## src/rtl/right_shift_rot_32.sv

```systemverilog
`default_nettype none
// ============================================================================
//  Module      : right_shift_rot_32
//  Description : 32-bit right barrel shifter / rotator with a registered
//                result. Five cascaded 2:1 mux stages shift by 1, 2, 4, 8
//                and 16 under control of select[0..4]. Vacated MSBs are
//                zero-filled (logical shift) or refilled with the bits that
//                fall off the LSB end (rotate).
//  Revision    : 1.0 - initial release
// ============================================================================
module right_shift_rot_32 (
  input  logic        clk,
  input  logic        rst_n,
  input  logic [31:0] in,
  input  logic        rotate,
  input  logic [4:0]  select,
  output logic [31:0] out
);

  localparam int c_WIDTH  = 32;
  localparam int c_STAGES = 5;

  // Stage k consumes w_stage[k] and produces w_stage[k+1].
  // w_stage[0] is the raw operand, and w_stage[c_STAGES] is the final result.
  logic [c_WIDTH-1:0] w_stage [0:c_STAGES];
  logic [c_WIDTH-1:0] r_out;

  assign w_stage[0] = in;

  genvar k;
  generate
    for (k = 0; k < c_STAGES; k++) begin : g_stage
      localparam int c_SH = 1 << k;

      logic [c_WIDTH-1:0] w_shifted;
      logic [c_WIDTH-1:0] w_wrap;
      logic [c_WIDTH-1:0] w_moved;

      // The bits that move down always come from i+2^k.
      assign w_shifted = w_stage[k] >> c_SH;

      // The top 2^k bits are refilled from the low end only when rotating.
      // Otherwise they stay zero, so no sign extension ever happens.
      assign w_wrap  = rotate ? (w_stage[k] << (c_WIDTH - c_SH)) : '0;
      assign w_moved = w_shifted | w_wrap;

      assign w_stage[k+1] = select[k] ? w_moved : w_stage[k];
    end
  endgenerate

  // Output register. Reset clears it asynchronously, so a result that is
  // pending when reset arrives is discarded rather than captured.
  always_ff @(posedge clk or negedge rst_n) begin
    if (!rst_n) begin
      r_out <= '0;
    end else begin
      r_out <= w_stage[c_STAGES];
    end
  end

  assign out = r_out;

endmodule
`default_nettype wire

```

## config.mk

```make
export PLATFORM = asap7
export DESIGN_NAME = right_shift_rot_32
export DESIGN_NICKNAME = d
export VERILOG_FILES = /design/src/rtl/right_shift_rot_32.sv
export SDC_FILE = /design/constraint.sdc
export NUM_CORES = 1
export LEC_CHECK = 0
export BUFFER_PORTS_ARGS = -buffer_cell BUFx3_ASAP7_75t_R
export CAP_MARGIN = 20
export CORE_ASPECT_RATIO = 0.75
export CORE_UTILIZATION = 30
export CORNER = TC
export CTS_CLUSTER_DIAMETER = 10
export DETAILED_ROUTE_END_ITERATION = 10
export PLACE_DENSITY = 0.52
export RECOVER_POWER = 100
export SYNTH_ARGS = -nofsm -noshare
export SYNTH_HDL_FRONTEND = slang
export SYNTH_SLANG_ARGS = --single-unit
export TNS_END_PERCENT = 10
```

## constraint.sdc

```tcl
# times in ps, capacitances in fF
create_clock -name clk -period 330 [get_ports clk]
set_clock_uncertainty 20 [all_clocks]
set_input_delay 82.5 -clock clk [delete_from_list [all_inputs] [get_ports clk]]
set_output_delay 82.5 -clock clk [all_outputs]
set_load 1 [all_outputs]
```

* Word level (Yosys, flattened, before mapping)
Cells that the tools add are included.
** Storage, ports and cells
- Input bits :: 40
- Register bits after elaboration :: 32
- Word-level logic and storage cells :: 16
** Cells by class
- Bitwise logic cells :: 5
- Multiplexer cells :: 10
** Operator list (count)
- two-way mux 32 bit :: 10
- OR 16 x 32 -> 32 bit :: 1
- OR 24 x 32 -> 32 bit :: 1
- OR 28 x 32 -> 32 bit :: 1
- OR 30 x 32 -> 32 bit :: 1
- OR 31 x 32 -> 32 bit :: 1

* Longest topological paths before layout
Gate-level depths: netlist (run 1).
- Depth after elaboration :: 15
- Depth in mapped cells :: 8
- Gate-level depth less buffers :: 6

* Worst setup path before layout (run 1)
No wires, ideal clock.
- Kind :: input to register
- From :: in select[2]
- To :: reg r_out[16] (netlist: out[16])
- Data arrival time :: 275.1 ps
- Required time :: 282.0 ps
- Library setup time :: 28.0 ps
- Buffers on the path :: 3
- Cell stages on the path :: 7
- Path slack :: 6.8 ps
- Cell sequence :: BUFx2 -> BUFx2 -> BUFx2 -> AND2x2 -> AO22x1 -> OR3x1 -> OAI21x1
** RTL lines
- start, declared :: RTL line 16 : input logic [4:0] select,
- end signal, assigned :: RTL line 57 : r_out <= w_stage[c_STAGES];
- end, declared :: RTL line 26 : logic [c_WIDTH-1:0] r_out;

==> impl_table.tex, run 1 <==
\begin{tabular}{lr}
\hline
Metric & Value \\
\hline
\multicolumn{2}{l}{\textbf{Run status}} \\
Outcome & finished clean \\
\multicolumn{2}{l}{\textbf{Power}} \\
Overall power consumption & 0.402 mW \\
Leakage power figure & 46.0 nW \\
Pwr Density & between 6000 and 7000 mW/mm² \\
Worst IR drop on VDD & 2.40 mV \\
\multicolumn{2}{l}{\textbf{Timing}} \\
Setup repair after global routing missed its margin & false \\
Number of hold violations in the final report & 0 \\
Slew HR & 56.5\% \\
Achievable clock frequency & approximately 3300 MHz \\
Final hold slack & 26.4 ps \\
Clock period minus final worst setup slack & 307 ps \\
Max-slew violation count & 0 \\
Final worst path period share & 93.1\% \\
Final sum of negative setup slack & 0 ps \\
Measured slew at the worst slew-check pin & 139 ps \\
Final setup fails & 0 \\
\multicolumn{2}{l}{\textbf{Worst setup path}} \\
Cells along the critical path & BUFx3, BUFx2, BUFx3, OA21x2, AO22x2, AOI221x1, AO222x2, AO221x1 \\
Number of buffers and inverters on the critical path & 3 \\
Startpoint type of the worst setup path & primary input \\
Maximum fanout encountered on the critical timing path & 10 \\
Endpoint class of the critical path & flop \\
CP required & about 360 ps \\
Largest stage delay on the critical path & 52 ps \\
Launching instance or port of the critical path & select[0] \\
Most numerous cell on the critical path & BUFx3\_ASAP7\_75t\_R \\
Crit path depth & 8 \\
Crit path max-delay family & compound AO/OA/AOI/OAI gates \\
Highest-delay cell along the critical path & AO222x2\_ASAP7\_75t\_R \\
Critical path start-end classification & primary input to flop \\
Worst path arrival time & 334 ps \\
\multicolumn{2}{l}{\textbf{Clock tree}} \\
Clock Sinks & 32 \\
Clock edge transition at the registers on the reported setup and hold paths & 19 ps \\
Number of CTS-inserted buffers & 5 \\
Count of hold-fix buffers inserted at cts & 0 \\
H-tree lvl count & 2 \\
Postcts setup bufs & 0 \\
CTS tree & built \\
CTS root buf & BUFx4\_ASAP7\_75t\_R \\
Clk buf depth & 2 \\
Number of gates given a new drive strength after cts & 0 \\
\multicolumn{2}{l}{\textbf{Cells and area}} \\
Final cell utilization of the core & 37.5\% \\
\# diodes & 0 \\
Post-synthesis to final-layout area growth & 22.3\% \\
Layout cell share with drive strength beyond 1 & 43.5\% \\
Filler instances & roughly 910 \\
Max FFs per register & 32 \\
Number of nets in the layout & 606 \\
\multicolumn{2}{l}{\textbf{Floorplanning}} \\
Number of standard-cell rows in the floorplan & 42 \\
Initial core utilization & roughly 31\% \\
Horizontal extent of the die & 17.4 µm \\
Core Region & 173 µm² \\
Die Ht & 13.5 µm \\
Die Area & 235 µm² \\
I/O pin total & 72 \\
\multicolumn{2}{l}{\textbf{Placed design}} \\
Buffers on Ports & 71 \\
Total half-perimeter wirelength after legalization and detailed placement & approximately 1.3 mm \\
Routability congestion estimate from global placement & roughly 0.62 \\
\multicolumn{2}{l}{\textbf{Global routing}} \\
Remaining Overflow, GRT & 0 \\
Overall Global Routing Usage & 7.73\% \\
Maximum number of pins on one net before global-route repair & 33 \\
Vias in the first global route & 4246 \\
Global-route wire length before repair & 2.30 mm \\
\multicolumn{2}{l}{\textbf{Drt}} \\
Post-DR vias/cell & 7.38 \\
Total length of routed M4 wires & 145 µm \\
Number of iterations in the first detailed-routing pass & 4 \\
Routed via count & 4797 \\
Average wire per standard cell & 2.32 µm \\
DR DRC count & 0 \\
Remaining antenna violation count & 0 \\
Sum of routed wire length over all layers & 1.51 mm \\
Iteration-0 DRC count of the detailed router & 118 \\
Wire length on M2 & about 660 µm \\
M3 routed WL & just under 700 µm \\
\multicolumn{2}{l}{\textbf{Synth}} \\
Area leader, netlist & DFFASRHQNx1\_ASAP7\_75t\_R \\
Fraction of synthesized cell area taken by the top area cell type & 22.9\% \\
Post-synth ARST share & 100\% \\
Most numerous cell types in the synthesized netlist & INVx1\_ASAP7\_75t\_R, AO21x1\_ASAP7\_75t\_R, AND2x2\_ASAP7\_75t\_R \\
Top cells by area, synth & DFFASRHQNx1\_ASAP7\_75t\_R, AO22x1\_ASAP7\_75t\_R, OA211x2\_ASAP7\_75t\_R \\
Syn Area/Cell & 0.120 µm² \\
Register area share after synthesis & between 20\% and 30\% \\
Most used standard cell by instance count after synthesis & INVx1\_ASAP7\_75t\_R \\
Most used flip-flop cell after synthesis & DFFASRHQNx1\_ASAP7\_75t\_R \\
Number of cells produced by synthesis & 442 \\
\#FFs+latches synth & 32 \\
Number of warnings reported in the yosys synthesis log & 1 \\
Mapped Area & 53.1 µm² \\
Post-synthesis cell type count & 36 \\
\multicolumn{2}{l}{\textbf{Flow run}} \\
Max-capacitance violation count & 0 \\
\multicolumn{2}{l}{\textbf{Worst hold path}} \\
Min-delay worst type & primary input to async pin \\
\hline
\end{tabular}
## kinds of logic after synthesis
kind of cell / Yosys count / synth area share [%]
AOI/OAI and AO/OA: 214 / 49.1
and+or+nand+nor: 100 / 16.6
buffers and inverters: 95 / 11.3
DFF: 32 / 22.9
other: 1 / 0.0824
## layer usage
| layer | up-vias | part of all wire, % | track usage [%] |
|---|---|---|---|
| M6 | 0 | 0 | 0 |
| M1 | 1834 | - | - |
| M2 | 2632 | 43 | 20.2 |
| M3 | 299 | 45 | 14.1 |
| M5 | 0 | 2.2 | 1.61 |
| M4 | 32 | 9.6 | 1.70 |
| M7 | - | 0 | 0 |
## area by class of cell
type / count / area [µm²] / share of cell area, %
Multi-Input combinational cell: 314 / 34.9 / 53.7
Sequential cell: 32 / 12.1 / 18.7
Timing Repair Buffer: 121 / 10.6 / 16.3
Inverter: 60 / 2.73 / 4.20
Tap cell: 84 / 2.45 / 3.77
Tie cell: 32 / 1.40 / 2.16
Clock buffer: 7 / 0.787 / 1.21
## how the worst max path moves through the flow
stage                        endpoint  slack (ps)
global route        out[10]$_DFF_PN0_          21
floorplan           out[16]$_DFF_PN0_           7
detailed placement   out[0]$_DFF_PN0_         -18
global placement    out[27]$_DFF_PN0_         -14
finish              out[10]$_DFF_PN0_          23
CTS                 out[10]$_DFF_PN0_          44
## per-stage QoR
step | worst slack (ps) | area [µm²] | cells
2_1_floorplan | 6.83 | 54.4 | 473
3_3_place_gp | -14.3 | 64.8 | 643
3_5_place_dp | -17.8 | 64.8 | 643
4_1_cts | 44.1 | 65.6 | 650
5_1_grt | 20.8 | 64.9 | 650
6_report | 22.9 | 64.9 | 650
## power breakdown
part | switching [mW] | internal [mW] | leakage (nW) | total [mW]
Clock | 0.0354 | 0.0429 | 0.972 | 0.0784
Combinational | 0.109 | 0.102 | 39.5 | 0.211
Sequential | 0.00421 | 0.108 | 5.47 | 0.112
Total | 0.149 | 0.253 | 46.0 | 0.402
## cells in the final DEF (no fill, tap or decap), types with 6 or more instances in the layout
master                   instances
INVx1_ASAP7_75t_R               57
AO21x1_ASAP7_75t_R              35
BUFx2_ASAP7_75t_R               38
NOR2x1_ASAP7_75t_R              11
OA21x2_ASAP7_75t_R              30
DFFASRHQNx1_ASAP7_75t_R         32
BUFx3_ASAP7_75t_R               75
AND2x2_ASAP7_75t_R              33
OAI22x1_ASAP7_75t_R              9
OR2x2_ASAP7_75t_R                6
TIEHIx1_ASAP7_75t_R             32
OAI21x1_ASAP7_75t_R             13
AO32x1_ASAP7_75t_R               7
BUFx6f_ASAP7_75t_R               9
AOI21x1_ASAP7_75t_R             26
NAND2x1_ASAP7_75t_R             28
OR3x1_ASAP7_75t_R               16
OA22x2_ASAP7_75t_R               7
AO221x1_ASAP7_75t_R             13
OA211x2_ASAP7_75t_R             27
AO22x1_ASAP7_75t_R              26
Note: power is estimated with default switching activity, not from simulation.
==> run 2, diff against run 1 <==
- CTS_BUF_LIST: not set -> BUFx8_ASAP7_75t_R BUFx16f_ASAP7_75t_R
- GPL_TIMING_DRIVEN: not set -> 0
==> run 2 against run 1 <==
Net effect:
- clock power increased by 33%
- die area unchanged
- final area decreased by 2.5%
- core utilization decreased by 0.94 points
- sequential share of layout area increased by 0.48 points
==> impl_table.tex, run 2 (same netlist as run 1, synthesis figures left out) <==
\begin{tabular}{lr}
\hline
Metric & Value \\
\hline
\multicolumn{2}{l}{\textbf{Run status}} \\
Outcome & finished clean \\
\multicolumn{2}{l}{\textbf{Timing}} \\
Final worst path period share & between 90 and 100\% \\
Number of hold violations in the final report & 0 \\
Achievable clock frequency & 3300 MHz \\
Measured slew at the worst slew-check pin & about 140 ps \\
Slew HR & 56.3\% \\
Final setup fails & 0 \\
Clock period minus final worst setup slack & 303 ps \\
Final sum of negative setup slack & 0 ps \\
Max-slew violation count & 0 \\
PnR worst setup slack & 27.1 ps \\
Setup repair after global routing missed its margin & false \\
\multicolumn{2}{l}{\textbf{Cells and area}} \\
\# diodes & 0 \\
Filler instances & between 900 and 1k \\
Post-synthesis to final-layout area growth & 19.3\% \\
Max FFs per register & 32 \\
Number of nets in the layout & 586 \\
Layout cell share with drive strength beyond 1 & 41.1\% \\
Commonest non-fill, non-tap cells in the layout & INVx1\_ASAP7\_75t\_R, BUFx2\_ASAP7\_75t\_R, BUFx3\_ASAP7\_75t\_R, AO21x1\_ASAP7\_75t\_R, AND2x2\_ASAP7\_75t\_R \\
\multicolumn{2}{l}{\textbf{Placed design}} \\
Total half-perimeter wirelength after legalization and detailed placement & approximately 1.3 mm \\
Routability congestion estimate from global placement & 0.656 \\
Buffers on Ports & 66 \\
Worst slack at placement & -13.9 ps \\
\multicolumn{2}{l}{\textbf{Clock tree}} \\
Number of gates given a new drive strength after cts & 0 \\
CTS tree & built \\
H-tree lvl count & 2 \\
Clk buf depth & 2 \\
CTS root buf & BUFx8\_ASAP7\_75t\_R \\
Clock edge transition at the registers on the reported setup and hold paths & 14 ps \\
Number of CTS-inserted buffers & 5 \\
Clock Sinks & 32 \\
Postcts setup bufs & 0 \\
Count of hold-fix buffers inserted at cts & 0 \\
\multicolumn{2}{l}{\textbf{Flow run}} \\
Max-capacitance violation count & 0 \\
\multicolumn{2}{l}{\textbf{Floorplanning}} \\
Number of standard-cell rows in the floorplan & 42 \\
Die Ht & 13.5 µm \\
Horizontal extent of the die & approximately 17 µm \\
Core Region & 173 µm² \\
I/O pin total & 72 \\
Initial core utilization & between 30 and 40\% \\
Die Area & 235 µm² \\
\multicolumn{2}{l}{\textbf{Worst setup path}} \\
Maximum fanout encountered on the critical timing path & 10 \\
Startpoint type of the worst setup path & primary input \\
Critical path start-end classification & primary input to flop \\
CP required & 336 ps \\
Worst path arrival time & roughly 310 ps \\
Endpoint class of the critical path & flop \\
\multicolumn{2}{l}{\textbf{Drt}} \\
Sum of routed wire length over all layers & around 1.6 mm \\
DR DRC count & 0 \\
Average wire per standard cell & around 2.5 µm \\
Routed via count & 4834 \\
Remaining antenna violation count & 0 \\
Number of iterations in the first detailed-routing pass & 3 \\
Post-DR vias/cell & 7.66 \\
Iteration-0 DRC count of the detailed router & 132 \\
\multicolumn{2}{l}{\textbf{Global routing}} \\
Remaining Overflow, GRT & 0 \\
Vias in the first global route & 4282 \\
Overall Global Routing Usage & 8.17\% \\
Global-route wire length before repair & 2.41 mm \\
Maximum number of pins on one net before global-route repair & 33 \\
\multicolumn{2}{l}{\textbf{Power}} \\
Worst IR drop on VDD & 2.65 mV \\
Leakage power figure & 43.6 nW \\
Pwr Density & approximately 6700 mW/mm² \\
\multicolumn{2}{l}{\textbf{Worst hold path}} \\
Min-delay worst type & primary input to async pin \\
\hline
\end{tabular}
run 2: worst max-delay path, cell delays in order:
cell	delay, ps
BUFx3_ASAP7_75t_R	24
INVx1_ASAP7_75t_R	26
AND2x2_ASAP7_75t_R	28
BUFx2_ASAP7_75t_R	28
AO22x1_ASAP7_75t_R	35
OA21x2_ASAP7_75t_R	27
AO221x1_ASAP7_75t_R	38
OAI21x1_ASAP7_75t_R	17
run 2: power by group:
part	leakage (nW)	switching, mW	internal [mW]
logic	36.6	0.110	0.0941
clock network	1.56	0.0408	0.0635
registers	5.47	0.00397	0.109
total	43.6	0.155	0.266
run 2: per-stage QoR:
stage | hold WS (ps) | total power, mW | cell area [µm²] | util [%] | instances
2_1_floorplan | 41.3 | 0.263 | 54.4 | - | 473
3_3_place_gp | 76.7 | 0.324 | 62.7 | 36.2 | 623
3_5_place_dp | 77.8 | 0.324 | 62.7 | 36.2 | 623
4_1_cts | 26.0 | 0.429 | 63.8 | 36.8 | 631
5_1_grt | 37.9 | 0.438 | 63.3 | 36.5 | 631
6_report | 35.5 | 0.421 | 63.3 | 36.5 | 631
run 2: final timing paths:
path	endpoint	from	depth (start not counted)
worst max-delay path	out[7]$_DFF_PN0_	select[3]	8
max in group asynchronous	out[19]$_DFF_PN0_	rst_n	1
worst min-delay path	out[25]$_DFF_PN0_	rst_n	1
min in group clk	out[5]$_DFF_PN0_	select[4]	3
run 2: cell type report:
cell class / instances / area (µm²) / area share [%]
Buffer: 35 / 3.27 / 5.16
Clock buffer: 6 / 1.05 / 1.66
Clock inverter: 2 / 0.131 / 0.207
Inverter: 60 / 2.71 / 4.28
Multi-Input combinational cell: 314 / 34.9 / 55.1
Sequential cell: 32 / 12.1 / 19.2
Tap cell: 84 / 2.45 / 3.87
Tie cell: 32 / 1.40 / 2.21
Timing Repair Buffer: 66 / 5.29 / 8.36
run 2: per-layer routing:
| metal | routed length [µm] | GRT usage (%) | share of wire, % | vias to the layer above |
|---|---|---|---|---|
| M1 | - | - | - | 1795 |
| M2 | 678 | 20.7 | 42 | 2593 |
| M3 | 714 | 15.3 | 44 | 411 |
| M4 | 187 | 2.50 | 12 | 35 |
| M5 | 26 | 1.29 | 1.6 | 0 |
| M6 | 0 | 0 | 0 | 0 |
| M7 | 0 | 0 | 0 | - |
==> run 3, diff against run 2 <==
- ABC_AREA: not set -> 1
- PLACE_DENSITY: 0.52 -> 0.51
- REMOVE_ABC_BUFFERS: not set -> 1
- SKIP_CTS_REPAIR_TIMING: not set -> 1
==> run 3 against run 2 <==
Net effect:
- final area rose by 10%
- global-route usage fell by 1.6 points
- combinational power barely moved
- first-iteration DRC count fell by 48%
- worst hold slack improved by 2.3 ps
- critical path depth fell by 1
- sequential share of layout area fell by 1.8 points
- synthesized area rose by 19%
- via count fell by 6.3%
- critical endpoint is now out[24]$_DFF_PN0_
==> impl_table.tex, run 3 <==
\begin{tabular}{lr}
\hline
Metric & Value \\
\hline
\multicolumn{2}{l}{\textbf{Timing}} \\
Achievable clock frequency & about 3100 MHz \\
Final setup fails & 0 \\
Max-slew violation count & 0 \\
Setup repair after global routing missed its margin & false \\
Clock period minus final worst setup slack & 322 ps \\
Final worst path period share & between 90 and 100\% \\
Number of hold violations in the final report & 0 \\
PnR worst setup slack & about 7.5 ps \\
Measured slew at the worst slew-check pin & about 160 ps \\
Slew HR & 50.7\% \\
\multicolumn{2}{l}{\textbf{Clock tree}} \\
CTS tree & built \\
H-tree lvl count & 2 \\
Clock edge transition at the registers on the reported setup and hold paths & 13 ps \\
Number of CTS-inserted buffers & 5 \\
Clock Sinks & 32 \\
CTS root buf & BUFx8\_ASAP7\_75t\_R \\
Clk buf depth & 2 \\
\multicolumn{2}{l}{\textbf{Drt}} \\
DR DRC count & 0 \\
Routed via count & 4530 \\
Post-DR vias/cell & 7.11 \\
Iteration-0 DRC count of the detailed router & 68 \\
Sum of routed wire length over all layers & between 1 and 1.5 mm \\
Average wire per standard cell & 2.22 µm \\
Number of iterations in the first detailed-routing pass & 4 \\
Remaining antenna violation count & 0 \\
\multicolumn{2}{l}{\textbf{Synth}} \\
\#FFs+latches synth & 32 \\
Most numerous cell types in the synthesized netlist & AOI21x1\_ASAP7\_75t\_R, OAI21x1\_ASAP7\_75t\_R, NAND2x2\_ASAP7\_75t\_R \\
Number of cells produced by synthesis & 460 \\
Area leader, netlist & AOI21x1\_ASAP7\_75t\_R \\
Number of warnings reported in the yosys synthesis log & 1 \\
Most used flip-flop cell after synthesis & DFFASRHQNx1\_ASAP7\_75t\_R \\
Syn Area/Cell & 0.137 µm² \\
Mapped Area & 63.0 µm² \\
Fraction of synthesized cell area taken by the top area cell type & 23.7\% \\
Post-synthesis cell type count & 23 \\
Top cells by area, synth & AOI21x1\_ASAP7\_75t\_R, OAI21x1\_ASAP7\_75t\_R, DFFASRHQNx1\_ASAP7\_75t\_R \\
Post-synth ARST share & 100\% \\
Register area share after synthesis & 19.3\% \\
\multicolumn{2}{l}{\textbf{Floorplanning}} \\
Die Area & between 200 and 300 µm² \\
Die Ht & 14.5 µm \\
Core Region & 207 µm² \\
Number of standard-cell rows in the floorplan & 46 \\
Initial core utilization & roughly 30\% \\
Horizontal extent of the die & between 15 and 20 µm \\
I/O pin total & 72 \\
\multicolumn{2}{l}{\textbf{Cells and area}} \\
Number of nets in the layout & around 600 \\
Layout cell share with drive strength beyond 1 & 31.9\% \\
\# diodes & 0 \\
Post-route cell area & around 70 µm² \\
Max FFs per register & 32 \\
Commonest non-fill, non-tap cells in the layout & AOI21x1\_ASAP7\_75t\_R, OAI21x1\_ASAP7\_75t\_R, NAND2x2\_ASAP7\_75t\_R, BUFx3\_ASAP7\_75t\_R, BUFx2\_ASAP7\_75t\_R \\
Post-synthesis to final-layout area growth & 11.1\% \\
\multicolumn{2}{l}{\textbf{Worst setup path}} \\
Number of buffers and inverters on the critical path & 3 \\
Worst path arrival time & 331 ps \\
Endpoint class of the critical path & flop \\
Startpoint type of the worst setup path & primary input \\
Highest-delay cell along the critical path & BUFx3\_ASAP7\_75t\_R \\
Most numerous cell on the critical path & OAI21x1\_ASAP7\_75t\_R \\
Largest stage delay on the critical path & 54 ps \\
Critical path start-end classification & primary input to flop \\
CP required & 339 ps \\
Cells along the critical path & BUFx3, INVx6, BUFx16f, OAI21x1, AOI21x1, OAI21x1, NAND2x2 \\
Maximum fanout encountered on the critical timing path & 30 \\
Crit path max-delay family & buffers and inverters \\
\multicolumn{2}{l}{\textbf{Power}} \\
Leakage power figure & roughly 50 nW \\
Pwr Density & 5660 mW/mm² \\
Worst IR drop on VDD & between 2 and 2.5 mV \\
\multicolumn{2}{l}{\textbf{Global routing}} \\
Maximum number of pins on one net before global-route repair & 35 \\
Overall Global Routing Usage & between 6 and 7\% \\
Remaining Overflow, GRT & 0 \\
Vias in the first global route & about 4.1k \\
Global-route wire length before repair & 2.20 mm \\
\multicolumn{2}{l}{\textbf{Flow run}} \\
Max-capacitance violation count & 0 \\
\multicolumn{2}{l}{\textbf{Placed design}} \\
Total placed instance area & 68.0 µm² \\
Total half-perimeter wirelength after legalization and detailed placement & 1.18 mm \\
Routability congestion estimate from global placement & 0.583 \\
Worst slack at placement & -136 ps \\
Buffers on Ports & just over 70 \\
\multicolumn{2}{l}{\textbf{Worst hold path}} \\
Min-delay worst type & primary input to async pin \\
\multicolumn{2}{l}{\textbf{Run status}} \\
Outcome & finished clean \\
\hline
\end{tabular}
==> run 3: area by class of cell <==
| class | instances | area, µm² |
|---|---|---|
| Tap cell | 92 | 2.68 |
| Fill cell | 1069 | 137 |
| Tie cell | 32 | 1.40 |
| Multi-Input combinational cell | 356 | 43.3 |
| Timing Repair inverter | 1 | 0.190 |
| Sequential cell | 32 | 12.1 |
| Timing Repair Buffer | 82 | 7.35 |
| Inverter | 37 | 2.03 |
| Clock buffer | 5 | 0.875 |
==> run 3: cells by family after synthesis <==
group / Yosys count / synth area share, %
compound gates: 256 / 47.4
simple gates: 100 / 21.4
buf+inv: 71 / 11.8
flops: 32 / 19.3
other cells: 1 / 0.0695
==> run 3: routing by layer <==
layer,GRT usage (%),up-vias,wire length (µm)
M1,-,1703,-
M2,18.1,2579,690
M3,10.2,211,570
M4,2.38,37,118
M5,1.53,0,31
M6,0,0,0
M7,0,-,0
==> run 3: path summary, 6_finish.rpt <==
check / from / depth (start not counted) / to
setup / recovery: select[2] / 7 / out[24]$_DFF_PN0_
max in group asynchronous: rst_n / 1 / out[23]$_DFF_PN0_
hold / removal: rst_n / 1 / out[14]$_DFF_PN0_
min in group clk: select[4] / 3 / out[6]$_DFF_PN0_
==> run 3: through the flow <==
step / power (mW) / util (%) / cells / setup TNS [ps] / hold WS (ps)
6_report: 0.396 / 33.7 / 637 / 0 / 37.8
5_1_grt: 0.414 / 33.7 / 637 / 0 / 41.8
4_1_cts: 0.401 / 33.2 / 626 / -2380 / 25.8
3_5_place_dp: 0.311 / 32.8 / 621 / -4177 / 79.1
3_3_place_gp: 0.311 / 32.7 / 620 / -6878 / 78.5
2_1_floorplan: 0.239 / - / 457 / -2330 / 41.3
==> run 3: power breakdown <==
group | internal (mW) | switching (mW)
sequential | 0.0997 | 0.00363
clock | 0.0514 | 0.0375
combinational | 0.0704 | 0.133
total | 0.221 | 0.174
